$ cat config.mk
export PLATFORM = ihp-sg13g2
export DESIGN_NAME = ncl_threshold_gates
export DESIGN_NICKNAME = d
export VERILOG_FILES = /design/src/rtl/ncl_pkg.sv /design/src/rtl/ncl_thmn.sv /design/src/rtl/ncl_threshold_gates.sv
export SDC_FILE = /design/constraint.sdc
export NUM_CORES = 1
export LEC_CHECK = 0
export ABC_AREA = 0
export BUFFER_PORTS_ARGS = -buffer_cell sg13g2_buf_2
export CAP_MARGIN = 20
export CORE_AREA = 22 22 85 88
export DETAILED_ROUTE_END_ITERATION = 12
export DIE_AREA = 0 0 107 110
export HOLD_SLACK_MARGIN = 0.15
export PLACE_DENSITY = 0.3
export REMOVE_ABC_BUFFERS = 1
export SYNTH_ARGS = -nofsm -noshare
export SYNTH_HDL_FRONTEND = slang
export SYNTH_HIERARCHICAL = 1
export SYNTH_SLANG_ARGS = --single-unit
$ cat constraint.sdc
create_clock -name clk -period 0.8 [get_ports clk]
set_clock_uncertainty 0.1 [all_clocks]
set_input_delay 0.04 -clock clk [delete_from_list [all_inputs] [get_ports clk]]
set_output_delay 0.04 -clock clk [all_outputs]
set_load 0.1 [all_outputs]
$ cat src/rtl/ncl_pkg.sv
// Shared NCL definitions: rail encoding constants and a popcount helper.
// Latency: none (constants and pure functions only).
// Backpressure: not applicable.
package ncl_pkg;

  localparam logic NCL_NULL = 1'b0;
  localparam logic NCL_DATA = 1'b1;

  // Population count over a 32-bit vector; callers zero-extend narrower inputs.
  function automatic int unsigned ncl_popcount(input logic [31:0] v);
    int unsigned c;
    c = 0;
    for (int i = 0; i < 32; i++) begin
      c = c + {31'b0, v[i]};
    end
    return c;
  endfunction

endpackage

$ cat src/rtl/ncl_thmn.sv
// Generic THmn threshold gate: sets at >= M inputs high, clears at none high, else holds.
// Latency: 1 clk from input sample to z; no combinational input-to-output path.
// Backpressure: none; samples a[] every rising edge.
module ncl_thmn
  import ncl_pkg::*;
#(
  parameter int N = 2,
  parameter int M = 1
) (
  input  logic         clk,
  input  logic         init,
  input  logic [N-1:0] a,
  output logic         z
);

  localparam int CW = $clog2(N + 1);

  logic [CW-1:0] cnt;
  logic          z_d;
  logic          z_q;

  // Count high inputs and apply the set/clear/hold hysteresis rule.
  always_comb begin
    cnt = CW'(ncl_popcount(32'(a)));
    z_d = z_q;
    if (cnt >= CW'(M)) begin
      z_d = NCL_DATA;
    end else if (cnt == '0) begin
      z_d = NCL_NULL;
    end
  end

  // State register; init forces NULL and overrides the threshold rule.
  always_ff @(posedge clk) begin
    if (init) begin
      z_q <= NCL_NULL;
    end else begin
      z_q <= z_d;
    end
  end

  assign z = z_q;

endmodule

$ cat src/rtl/ncl_threshold_gates.sv
// LANES independent copies each of TH12, TH14 and TH22 registered NCL gates.
// Latency: 1 clk; outputs reflect inputs sampled at the previous rising edge.
// Backpressure: none; every lane samples its inputs each edge.
module ncl_threshold_gates
  import ncl_pkg::*;
#(
  parameter int LANES = 1
) (
  input  logic                 clk,
  input  logic                 init,
  input  logic [2*LANES-1:0]   th12_a,
  output logic [LANES-1:0]     th12_z,
  input  logic [4*LANES-1:0]   th14_a,
  output logic [LANES-1:0]     th14_z,
  input  logic [2*LANES-1:0]   th22_a,
  output logic [LANES-1:0]     th22_z
);

  for (genvar k = 0; k < LANES; k++) begin : g_lane
    // Merge gate: registered 2-input OR.
    ncl_thmn #(.N(2), .M(1)) u_th12 (
      .clk  (clk),
      .init (init),
      .a    (th12_a[2*k +: 2]),
      .z    (th12_z[k])
    );

    // Completion gate: registered 4-input OR.
    ncl_thmn #(.N(4), .M(1)) u_th14 (
      .clk  (clk),
      .init (init),
      .a    (th14_a[4*k +: 4]),
      .z    (th14_z[k])
    );

    // Minterm gate: Muller C-element, holds with exactly one input high.
    ncl_thmn #(.N(2), .M(2)) u_th22 (
      .clk  (clk),
      .init (init),
      .a    (th22_a[2*k +: 2]),
      .z    (th22_z[k])
    );
  end

endmodule

==> out/metrics.json, run 1 <==
{
  "ys_ff_latch": {"value": 3},
  "timing.final.setup_violations": {"value": 0},
  "nFillCells": {"value": 318},
  "cts.repair_timing.setup_buffer_count": {"value": 0},
  "outcome": {"value": "finished, final reports clean"},
  "ys.warnings.count": {"value": 6},
  "criticalPathCategory": {"value": "in -> reg"},
  "num-nets-final": {"value": 49},
  "crit_path_max_incr_delay": {"value": 0.36, "unit": "ns"},
  "detail-route-antenna-nets": {"value": 0},
  "die_h": {"value": 110, "unit": "microns"},
  "static-leakage-power": {"value": 221, "unit": "nW"},
  "final.setup.worst_slack": {"value": 0.0649, "unit": "ns"},
  "drt-initial-drc-count": {"value": 8},
  "grt_pass1_wl": {"value": 1350, "unit": "microns"},
  "drt_pass1_iterations": {"value": 2},
  "hold_viol_final": {"value": 0},
  "io_buffers": {"value": 12},
  "start_util": {"value": 6.06, "unit": "%"},
  "rsz0062_at_grt": {"value": "no"},
  "synthTopCellsByArea": {"value": "dfrbpq_1 (60%), nor2_2 (8.9%), nor4_2 (8.9%), tiehi (8.9%), a21oi_1 (3.7%)"},
  "cts_inserted_buffers": {"value": 3},
  "critical_path.max_fanout": {"value": 1},
  "final.period_utilization": {"value": 91.9, "unit": "%"},
  "clock_h_tree_levels": {"value": 1},
  "rr_startpoint": {"value": "g_lane[0].u_th22/z"},
  "clockBufferDepth": {"value": 2},
  "rows": {"value": 17},
  "grt.overflow.total": {"value": 0},
  "die-width": {"value": 107, "unit": "microns"},
  "finalWorstPathRequiredPeriod": {"value": 0.735, "unit": "ns"},
  "cp.required": {"value": 0.72, "unit": "ns"},
  "dp.cells": {"value": 25},
  "synth.yosys.seq_area_share": {"value": 60.0, "unit": "%"},
  "grt_start_max_net_pins": {"value": 4},
  "drive_above_1_share": {"value": 47.4, "unit": "%"},
  "final_cell_area": {"value": 533, "unit": "sq um"},
  "grt_pass1_vias": {"value": 207},
  "clk_pin_slew": {"value": 0.03, "unit": "ns"},
  "timing.critical_path.to_type": {"value": "register"},
  "layout-area-overhead-vs-synth": {"value": 118, "unit": "%"},
  "globalplace.congestion": {"value": 0.515},
  "stdcell_count": {"value": 38},
  "insertion_delay": {"value": 0.13, "unit": "ns"},
  "hold_crit_depth": {"value": 2},
  "leading_register_cell_type_out_of_synthesis": {"value": "dfrbpq_1"},
  "core-area": {"value": 4040, "unit": "sq um"},
  "max_cap_violations": {"value": 0},
  "synth_top_cell_area_share": {"value": 60.0, "unit": "%"},
  "placement.cell_area": {"value": 354, "unit": "sq um"},
  "critPathSlowestCell": {"value": "dlygate4sd3_1"},
  "detailedPlace.worstSlack": {"value": 0.273, "unit": "ns"},
  "ioPinCount": {"value": 13},
  "final_core_utilization": {"value": 13.2, "unit": "%"},
  "yosysTopAreaCell": {"value": "dfrbpq_1"},
  "grt_util_all_layers": {"value": 1.26, "unit": "%"},
  "critical_path.top_delay_family": {"value": "buffers and inverters"},
  "syn-cell-area": {"value": 245, "unit": "sq um"},
  "r2r.worst_path.cells": {"value": 2},
  "tritoncts_num_sinks": {"value": 3},
  "synthCells": {"value": 13},
  "post_synth_most_frequent_cells": {"value": "dfrbpq_1 (3), tiehi (3), nor2_2 (2)"},
  "cp_num_buf_inv": {"value": 2},
  "worst_hold_path.endpoint": {"value": "g_lane[0].u_th22/z"},
  "fmaxAchievable": {"value": 1.36, "unit": "GHz"},
  "path_cells": {"value": "dlygate4sd3_1, buf_2, nor4_2, nor2_1"},
  "r2r_slack": {"value": 0.28, "unit": "ns"},
  "final.setup.tns": {"value": 0, "unit": "ns"},
  "power.ir.vdd_worst": {"value": 602, "unit": "uV"},
  "floorplan.tapcells": {"value": 0},
  "synth_area_per_cell": {"value": 18.8, "unit": "sq um"},
  "routed_length_per_instance": {"value": 23.8, "unit": "microns"},
  "die-area": {"value": 11800, "unit": "sq um"},
  "p_per_area": {"value": 804, "unit": "nW/um^2"},
  "routed-via-count": {"value": 162},
  "post-route-drc-count": {"value": 0},
  "route.detailed.vias_per_inst": {"value": 4.26},
  "hold_slack": {"value": 0.201, "unit": "ns"},
  "antenna-diode-count": {"value": 0},
  "critical_path_arrival": {"value": 0.66, "unit": "ns"},
  "post_synth_num_cell_types": {"value": 8},
  "cts_root_buf": {"value": "buf_2"},
  "timing.rr.end": {"value": "g_lane[0].u_th22/z"},
  "relSlewSlack": {"value": 91.2, "unit": "%"},
  "final_routed_wirelength_across_all_metal_layers": {"value": 903, "unit": "microns"},
  "final_max_slew_viol_count": {"value": 0},
  "max_fanout_violation_count": {"value": 0},
  "hold_path_class": {"value": "reg -> reg"},
  "hp-start": {"value": "g_lane[0].u_th22/z"},
  "tritoncts": {"value": "done"},
  "power.total": {"value": 0.429, "unit": "mW"},
  "antenna_violations_before_repair": {"value": 0},
  "worst-slew-pin-transition": {"value": 0.221, "unit": "ns"},
  "worst_setup_path_start_kind": {"value": "input port"}
}
-- tightest hold or removal path, stage by stage (launching register included) --
cell and delay [ns]:
dfrbpq_1 0.17, o21ai_1 0.04, a21oi_1 0.05
-- registers in the layout, summed over array words and instances (netlist names) --
name             count
g_lane.u_th14/z      1
g_lane.u_th12/z      1
g_lane.u_th22/z      1
-- where the power goes --
| part | switching [mW] | internal, mW | total (mW) |
|---|---|---|---|
| logic | 0.0500 | 0.0427 | 0.0927 |
| clock network | 0.0469 | 0.0767 | 0.124 |
| registers | 0.00190 | 0.211 | 0.213 |
-- repair_timing --
| action | CTS | global route |
|---|---|---|
| hold buffers | 9 | 0 |
| resized for setup | 0 | 0 |
| endpoints found under the hold margin | 3 | 0 |
-- worst max-delay path by stage --
stage	start	endpoint	slack, ns	cells after the start
after floorplan	g_lane[0].u_th22/z	g_lane[0].u_th22/z	-0.04	2
after global placement	g_lane[0].u_th22/z	th22_z	0.28	1
after detailed placement	g_lane[0].u_th22/z	th22_z	0.27	1
after CTS	th14_a[1]	g_lane[0].u_th14/z	0.06	4
after global routing	th22_a[1]	g_lane[0].u_th22/z	0.02	4
final	th14_a[0]	g_lane[0].u_th14/z	0.06	4
-- cells by family after synthesis --
logic type,count (synthesis),synth area share (%)
AND/OR/NAND/NOR,5,23.7
flip-flops,3,60.0
AO/OA/AOI/OAI,2,7.41
other,3,8.89
-- layout by cell type, fill, tap and decap left out --
| master | netlist | layout |
|---|---|---|
| nor4_2 | 1 | 1 |
| dfrbpq_1 | 3 | 3 |
| nor2_1 | 1 | 1 |
| dlygate4sd3_1 | 0 | 9 |
| nor2_2 | 2 | 2 |
| buf_2 | 0 | 15 |
| a21oi_1 | 1 | 1 |
| o21ai_1 | 1 | 1 |
| nand2_1 | 1 | 1 |
| inv_1 | 0 | 1 |
| tiehi | 3 | 3 |
-- layer usage --
| metal | GRT usage (%) | vias to the layer above | routed length [microns] |
|---|---|---|---|
| Metal5 | 0 | - | 0 |
| Metal4 | 0 | 0 | 0 |
| Metal3 | 3.28 | 0 | 677 |
| Metal2 | 1.51 | 73 | 226 |
| Metal1 | - | 89 | - |
-- final cells by class --
| type | count | area (sq um) | share of cell area (%) |
|---|---|---|---|
| Timing Repair Buffer | 21 | 256 | 48.0 |
| Multi-Input combinational cell | 7 | 76.2 | 14.3 |
| Sequential cell | 3 | 147 | 27.6 |
| Tie cell | 3 | 21.8 | 4.08 |
| Clock buffer | 3 | 27.2 | 5.10 |
| Clock inverter | 1 | 5.44 | 1.02 |
Power figures use the tool's default switching activity.
==> run 2: changes to the inputs <==
--- a/config.mk
+++ b/config.mk
@@ -17,4 +17,3 @@
 export SYNTH_ARGS = -nofsm -noshare
 export SYNTH_HDL_FRONTEND = slang
-export SYNTH_HIERARCHICAL = 1
 export SYNTH_SLANG_ARGS = --single-unit
==> constraint.sdc (replaced) <==
create_clock -name clk -period 0.8 [get_ports clk]
set_clock_uncertainty 0.1 [all_clocks]
set_input_delay 0.08 -clock clk [delete_from_list [all_inputs] [get_ports clk]]
set_output_delay 0.08 -clock clk [all_outputs]
set_load 0.1 [all_outputs]
==> run 2 against run 1 <==
- synthesized cell count down 15%
- final area decreased by 3.1%
- worst setup slack worse by 0.042 ns
- largest cell class unchanged
- critical path type unchanged
==> out/metrics.json, run 2 <==
{
  "ff_latch_area": {"value": 147, "unit": "sq um"},
  "post_synth_mux_area_share": {"value": 0, "unit": "%"},
  "routed_length_per_instance": {"value": 25.1, "unit": "microns"},
  "antenna_violations_before_repair": {"value": 0},
  "post_synth_xor_area_fraction": {"value": 0, "unit": "%"},
  "synthTopCellsByArea": {"value": "dfrbpq_1 (66%), nor2_1 (9.8%), nor4_2 (9.8%), a21oi_1 (4.1%), o21ai_1 (4.1%)"},
  "worst_hold_path.endpoint": {"value": "g_lane[0].u_th22.z"},
  "layout_common_cells": {"value": "buf_2 (14), dlygate4sd3_1 (9), nor2_1 (3), dfrbpq_1 (3), tiehi (3)"},
  "ioPinCount": {"value": 13},
  "syn-cell-area": {"value": 223, "unit": "sq um"},
  "post-route-drc-count": {"value": 0},
  "floorplan.tapcells": {"value": 0},
  "final_routed_wirelength_across_all_metal_layers": {"value": 928, "unit": "microns"},
  "power.total": {"value": 0.429, "unit": "mW"},
  "post_synth_most_frequent_cells": {"value": "dfrbpq_1 (3), nor2_1 (3)"},
  "start_util": {"value": 5.52, "unit": "%"},
  "static-leakage-power": {"value": 222, "unit": "nW"},
  "die-area": {"value": 11800, "unit": "sq um"},
  "clock_h_tree_levels": {"value": 1},
  "final.period_utilization": {"value": 97.2, "unit": "%"},
  "max_fanout_violation_count": {"value": 0},
  "rows": {"value": 17},
  "worst-slew-pin-transition": {"value": 0.223, "unit": "ns"},
  "grt_pass1_wl": {"value": 1290, "unit": "microns"},
  "leading_register_cell_type_out_of_synthesis": {"value": "dfrbpq_1"},
  "cp.required": {"value": 0.72, "unit": "ns"},
  "route.detailed.vias_per_inst": {"value": 4.27},
  "p_per_area": {"value": 829, "unit": "nW/um^2"},
  "grt_pass1_vias": {"value": 189},
  "synth_simple_gate_area_share": {"value": 22.8, "unit": "%"},
  "drt_pass1_iterations": {"value": 2},
  "tritoncts": {"value": "done"},
  "outcome": {"value": "finished, final reports clean"},
  "critical_path.max_fanout": {"value": 1},
  "relSlewSlack": {"value": 91.1, "unit": "%"},
  "hold_viol_final": {"value": 0},
  "grt_util_all_layers": {"value": 1.20, "unit": "%"},
  "yosysTopAreaCell": {"value": "dfrbpq_1"},
  "hold_crit_depth": {"value": 2},
  "rsz0062_at_grt": {"value": "no"},
  "ys.warnings.count": {"value": 1},
  "die_h": {"value": 110, "unit": "microns"},
  "grt.overflow.total": {"value": 0},
  "power.ir.vdd_worst": {"value": 1140, "unit": "uV"},
  "die-width": {"value": 107, "unit": "microns"},
  "drt-initial-drc-count": {"value": 8},
  "dp.cells": {"value": 25},
  "final_max_slew_viol_count": {"value": 0},
  "tritoncts_num_sinks": {"value": 3},
  "cts.repair_timing.setup_buffer_count": {"value": 0},
  "hold_path_class": {"value": "reg -> reg"},
  "synth_top_cell_area_share": {"value": 65.9, "unit": "%"},
  "ys_ff_latch": {"value": 3},
  "post_cts_repair_resize_count": {"value": 0},
  "fmaxAchievable": {"value": 1.29, "unit": "GHz"},
  "synth_comb_area_leader": {"value": "simple AND/OR/NAND/NOR gates"},
  "core-area": {"value": 4040, "unit": "sq um"},
  "timing.critical_path.to_type": {"value": "register"},
  "num-nets-final": {"value": 48},
  "post_synth_num_cell_types": {"value": 7},
  "clk_pin_slew": {"value": 0.03, "unit": "ns"},
  "nFillCells": {"value": 314},
  "max_cap_violations": {"value": 0},
  "stdcell_count": {"value": 37},
  "clockBufferDepth": {"value": 2},
  "synth_area_per_cell": {"value": 20.3, "unit": "sq um"},
  "antenna-diode-count": {"value": 0},
  "cts_root_buf": {"value": "buf_2"},
  "detail-route-antenna-nets": {"value": 0},
  "globalplace.congestion": {"value": 0.518},
  "multi_input_comb_area": {"value": 68.9, "unit": "sq um"},
  "cts_inserted_buffers": {"value": 3},
  "grt_start_max_net_pins": {"value": 4},
  "hp-start": {"value": "g_lane[0].u_th22.z"},
  "timing.rr.end": {"value": "g_lane[0].u_th22.z"},
  "finalWorstPathRequiredPeriod": {"value": 0.778, "unit": "ns"},
  "routed-wl-metal4": {"value": 3, "unit": "microns"},
  "r2r.worst_path.cells": {"value": 2},
  "synth.yosys.seq_area_share": {"value": 65.9, "unit": "%"},
  "drive_above_1_share": {"value": 40.5, "unit": "%"},
  "worst_setup_path_start_kind": {"value": "input port"},
  "layout-area-overhead-vs-synth": {"value": 132, "unit": "%"},
  "commonest_non_fill_non_tap_cell_in_the_layout": {"value": "buf_2"},
  "r2r_slack": {"value": 0.26, "unit": "ns"},
  "routed-via-count": {"value": 158},
  "rr_startpoint": {"value": "g_lane[0].u_th22.z"},
  "criticalPathCategory": {"value": "in -> reg"},
  "insertion_delay": {"value": 0.14, "unit": "ns"},
  "drt-metal2-wl": {"value": 255, "unit": "microns"},
  "final_core_utilization": {"value": 12.8, "unit": "%"},
  "timing.final.setup_violations": {"value": 0},
  "metal3WireLength": {"value": 669, "unit": "microns"},
  "io_buffers": {"value": 12},
  "critical_path_arrival": {"value": 0.70, "unit": "ns"},
  "synth-compound-area-share": {"value": 8.13, "unit": "%"},
  "synthCells": {"value": 11}
}
run 2: changes by cell type in the layout (fill, tap and decap cells not counted):
cell	previous run	this run
nor2_1	1	3
nor2_2	2	0
buf_2	15	14
run 2: timing repair:
action | CTS | global route
setup endpoints to repair | 0 | 1
endpoints found under the hold margin | 3 | 0
hold buffers | 9 | 0
run 2: cell type report:
class / instances / share of cell area (%)
clock buffers: 3 / 5.26
clock inverters: 1 / 1.05
multi-input cells: 7 / 13.3
flip-flops and latches: 3 / 28.4
tie cells: 3 / 4.21
repair buffers: 20 / 47.7
run 2: worst max-delay path by stage:
stage,endpoint,startpoint,slack (ns),depth (start not counted)
2_1_floorplan,g_lane[0].u_th22.z,g_lane[0].u_th22.z,-0.04,2
3_3_place_gp,th22_z,g_lane[0].u_th22.z,0.23,1
3_5_place_dp,th22_z,g_lane[0].u_th22.z,0.23,1
4_1_cts,g_lane[0].u_th14.z,th14_a[3],0.03,4
5_1_grt,g_lane[0].u_th14.z,th14_a[3],0.005,4
6_report,g_lane[0].u_th14.z,th14_a[3],0.02,4
run 2: cell families after synthesis:
kind of cell       after synthesis
and+or+nand+nor                  5
DFF                              3
AOI/OAI and AO/OA                2
other                            1
run 2: metrics by stage:
step           area, sq um  hold WS, ns  setup WS [ns]  TNS, ns
6_report               517        0.218         0.0225        0
5_1_grt                517        0.248        0.00549        0
4_1_cts                526        0.212         0.0300        0
3_5_place_dp           347        0.123          0.225        0
3_3_place_gp           347        0.119          0.234        0
2_1_floorplan          238       0.0327        -0.0394  -0.0394
run 2: critical path, cell delays in order:
cell and delay, ns:
dlygate4sd3_1 0.36, buf_2 0.08, nor4_2 0.13, nor2_1 0.05
run 2: routing by layer:
metal   global-route usage [%]  part of all wire, %
Metal3                    2.93                   72
Metal4                       0                 0.32
Metal2                    1.67                   27
Metal5                       0                    0
run 2: report_power, final:
group          switching, mW  internal, mW  total (mW)
Combinational         0.0483        0.0408      0.0891
Sequential           0.00189         0.211       0.212
Clock                 0.0501        0.0769       0.127
Total                  0.100         0.328       0.429
==> run 3: changes to the inputs <==
- REMOVE_ABC_BUFFERS: 1 -> unset
==> run 3 against run 2 <==
- sequential share of layout area shrank 0.24 points
- utilization grew 0.27 points
- critical path depth is the same
- die area is the same
- sequential power is essentially flat
==> out/metrics.json, run 3 (synthesis results as in run 2) <==
{
  "final.period_utilization": {"value": 98.1, "unit": "%"},
  "max_fanout_violation_count": {"value": 0},
  "critPathSlowestCell": {"value": "dlygate4sd3_1"},
  "critical_path_arrival": {"value": 0.71, "unit": "ns"},
  "rsz0062_at_grt": {"value": "no"},
  "final_core_utilization": {"value": 13.1, "unit": "%"},
  "core-area": {"value": 4040, "unit": "sq um"},
  "outcome": {"value": "finished, final reports clean"},
  "insertion_delay": {"value": 0.14, "unit": "ns"},
  "finalWorstPathRequiredPeriod": {"value": 0.785, "unit": "ns"},
  "clock_h_tree_levels": {"value": 1},
  "worst-slew-pin-transition": {"value": 0.221, "unit": "ns"},
  "detail-route-antenna-nets": {"value": 0},
  "max_cap_violations": {"value": 0},
  "drt_pass1_iterations": {"value": 2},
  "routed_length_per_instance": {"value": 24.7, "unit": "microns"},
  "tritoncts": {"value": "done"},
  "drt-initial-drc-count": {"value": 4},
  "grt_start_max_net_pins": {"value": 4},
  "die-width": {"value": 107, "unit": "microns"},
  "timing.critical_path.to_type": {"value": "register"},
  "final_cell_area": {"value": 528, "unit": "sq um"},
  "ioPinCount": {"value": 13},
  "cp-startpoint": {"value": "th14_a[3]"},
  "tritoncts_num_sinks": {"value": 3},
  "grt_util_all_layers": {"value": 1.32, "unit": "%"},
  "cts_inserted_buffers": {"value": 3},
  "grt_pass1_wl": {"value": 1430, "unit": "microns"},
  "route.detailed.vias_per_inst": {"value": 4.26},
  "antenna-diode-count": {"value": 0},
  "critical_path.max_fanout": {"value": 1},
  "clk_pin_slew": {"value": 0.03, "unit": "ns"},
  "die-area": {"value": 11800, "unit": "sq um"},
  "grt.overflow.total": {"value": 0},
  "p_per_area": {"value": 813, "unit": "nW/um^2"},
  "relSlewSlack": {"value": 91.2, "unit": "%"},
  "clockBufferDepth": {"value": 2},
  "globalplace.congestion": {"value": 0.518},
  "cts.repair_timing.setup_buffer_count": {"value": 0},
  "drive_above_1_share": {"value": 44.7, "unit": "%"},
  "start_util": {"value": 5.52, "unit": "%"},
  "hold_path_class": {"value": "reg -> reg"},
  "die_h": {"value": 110, "unit": "microns"},
  "criticalPathCategory": {"value": "in -> reg"},
  "worst_setup_path_start_kind": {"value": "input port"},
  "placement.cell_area": {"value": 348, "unit": "sq um"},
  "static-leakage-power": {"value": 221, "unit": "nW"},
  "rows": {"value": 17},
  "timing.final.setup_violations": {"value": 0},
  "final_max_slew_viol_count": {"value": 0},
  "path_cells": {"value": "dlygate4sd3_1, buf_2, nor4_2, nor2_1"},
  "io_buffers": {"value": 12},
  "rr_startpoint": {"value": "g_lane[0].u_th22.z"},
  "layout-area-overhead-vs-synth": {"value": 137, "unit": "%"},
  "power.ir.vdd_worst": {"value": 759, "unit": "uV"},
  "cp.required": {"value": 0.72, "unit": "ns"},
  "cts_root_buf": {"value": "buf_2"},
  "num-nets-final": {"value": 49},
  "crit_path_max_incr_delay": {"value": 0.36, "unit": "ns"},
  "hold_viol_final": {"value": 0},
  "post-route-drc-count": {"value": 0},
  "fmaxAchievable": {"value": 1.27, "unit": "GHz"},
  "routed-via-count": {"value": 162},
  "antenna_violations_before_repair": {"value": 0},
  "commonest_non_fill_non_tap_cell_in_the_layout": {"value": "buf_2"},
  "grt_pass1_vias": {"value": 204},
  "final_routed_wirelength_across_all_metal_layers": {"value": 938, "unit": "microns"},
  "layout_common_cells": {"value": "buf_2 (15), dlygate4sd3_1 (9), nor2_1 (3), tiehi (3), dfrbpq_1 (2)"},
  "final.setup.tns": {"value": 0, "unit": "ns"},
  "floorplan.tapcells": {"value": 0},
  "hp-start": {"value": "g_lane[0].u_th22.z"}
}
[run 3: final cells by class]
cell class / instances / area (sq um)
Clock inverter: 1 / 5.44
Fill cell: 316 / 3510
Clock buffer: 3 / 27.2
Tie cell: 3 / 21.8
Multi-Input combinational cell: 7 / 68.9
Sequential cell: 3 / 149
Timing Repair Buffer: 21 / 256
[run 3: final timing paths]
check	to	slack [ns]	cells past startpoint
max	g_lane[0].u_th14.z	0.02	4
min reg2reg	g_lane[0].u_th22.z	0.21	2
min	g_lane[0].u_th22.z	0.21	2
max reg2reg	g_lane[0].u_th22.z	0.27	2
[run 3: timing repair]
action,in CTS,in global routing
resized for setup,0,0
setup endpoints to repair,0,0
hold buffers,9,0
endpoints found under the hold margin,3,0
[run 3: metrics by stage]
stage                     worst slack [ns]  hold slack, ns  cells  power [mW]
after detailed placement             0.232           0.118     25       0.279
after global routing                0.0118           0.228     38       0.453
final                               0.0154           0.210     38       0.429
after global placement               0.236           0.118     25       0.280
after CTS                           0.0170           0.211     38       0.434
after floorplan                      0.115          0.0327     13       0.252
[run 3: per-layer routing]
metal	up-vias	track usage (%)	routed length, microns
Metal1	89	-	-
Metal2	73	2.08	271
Metal3	0	3.06	666
Metal4	0	0	0
Metal5	-	0	0
[run 3: report_power, final]
group          total [mW]  internal (mW)  switching, mW
sequential          0.214          0.212        0.00187
combinational      0.0911         0.0420         0.0490
clock               0.125         0.0768         0.0479
total               0.429          0.330         0.0988
[run 3: worst max-delay path, delay by kind of cell]
kind	cells	cell delay, ns
buffers and inverters	2	0.44
AND/OR/NAND/NOR	2	0.18
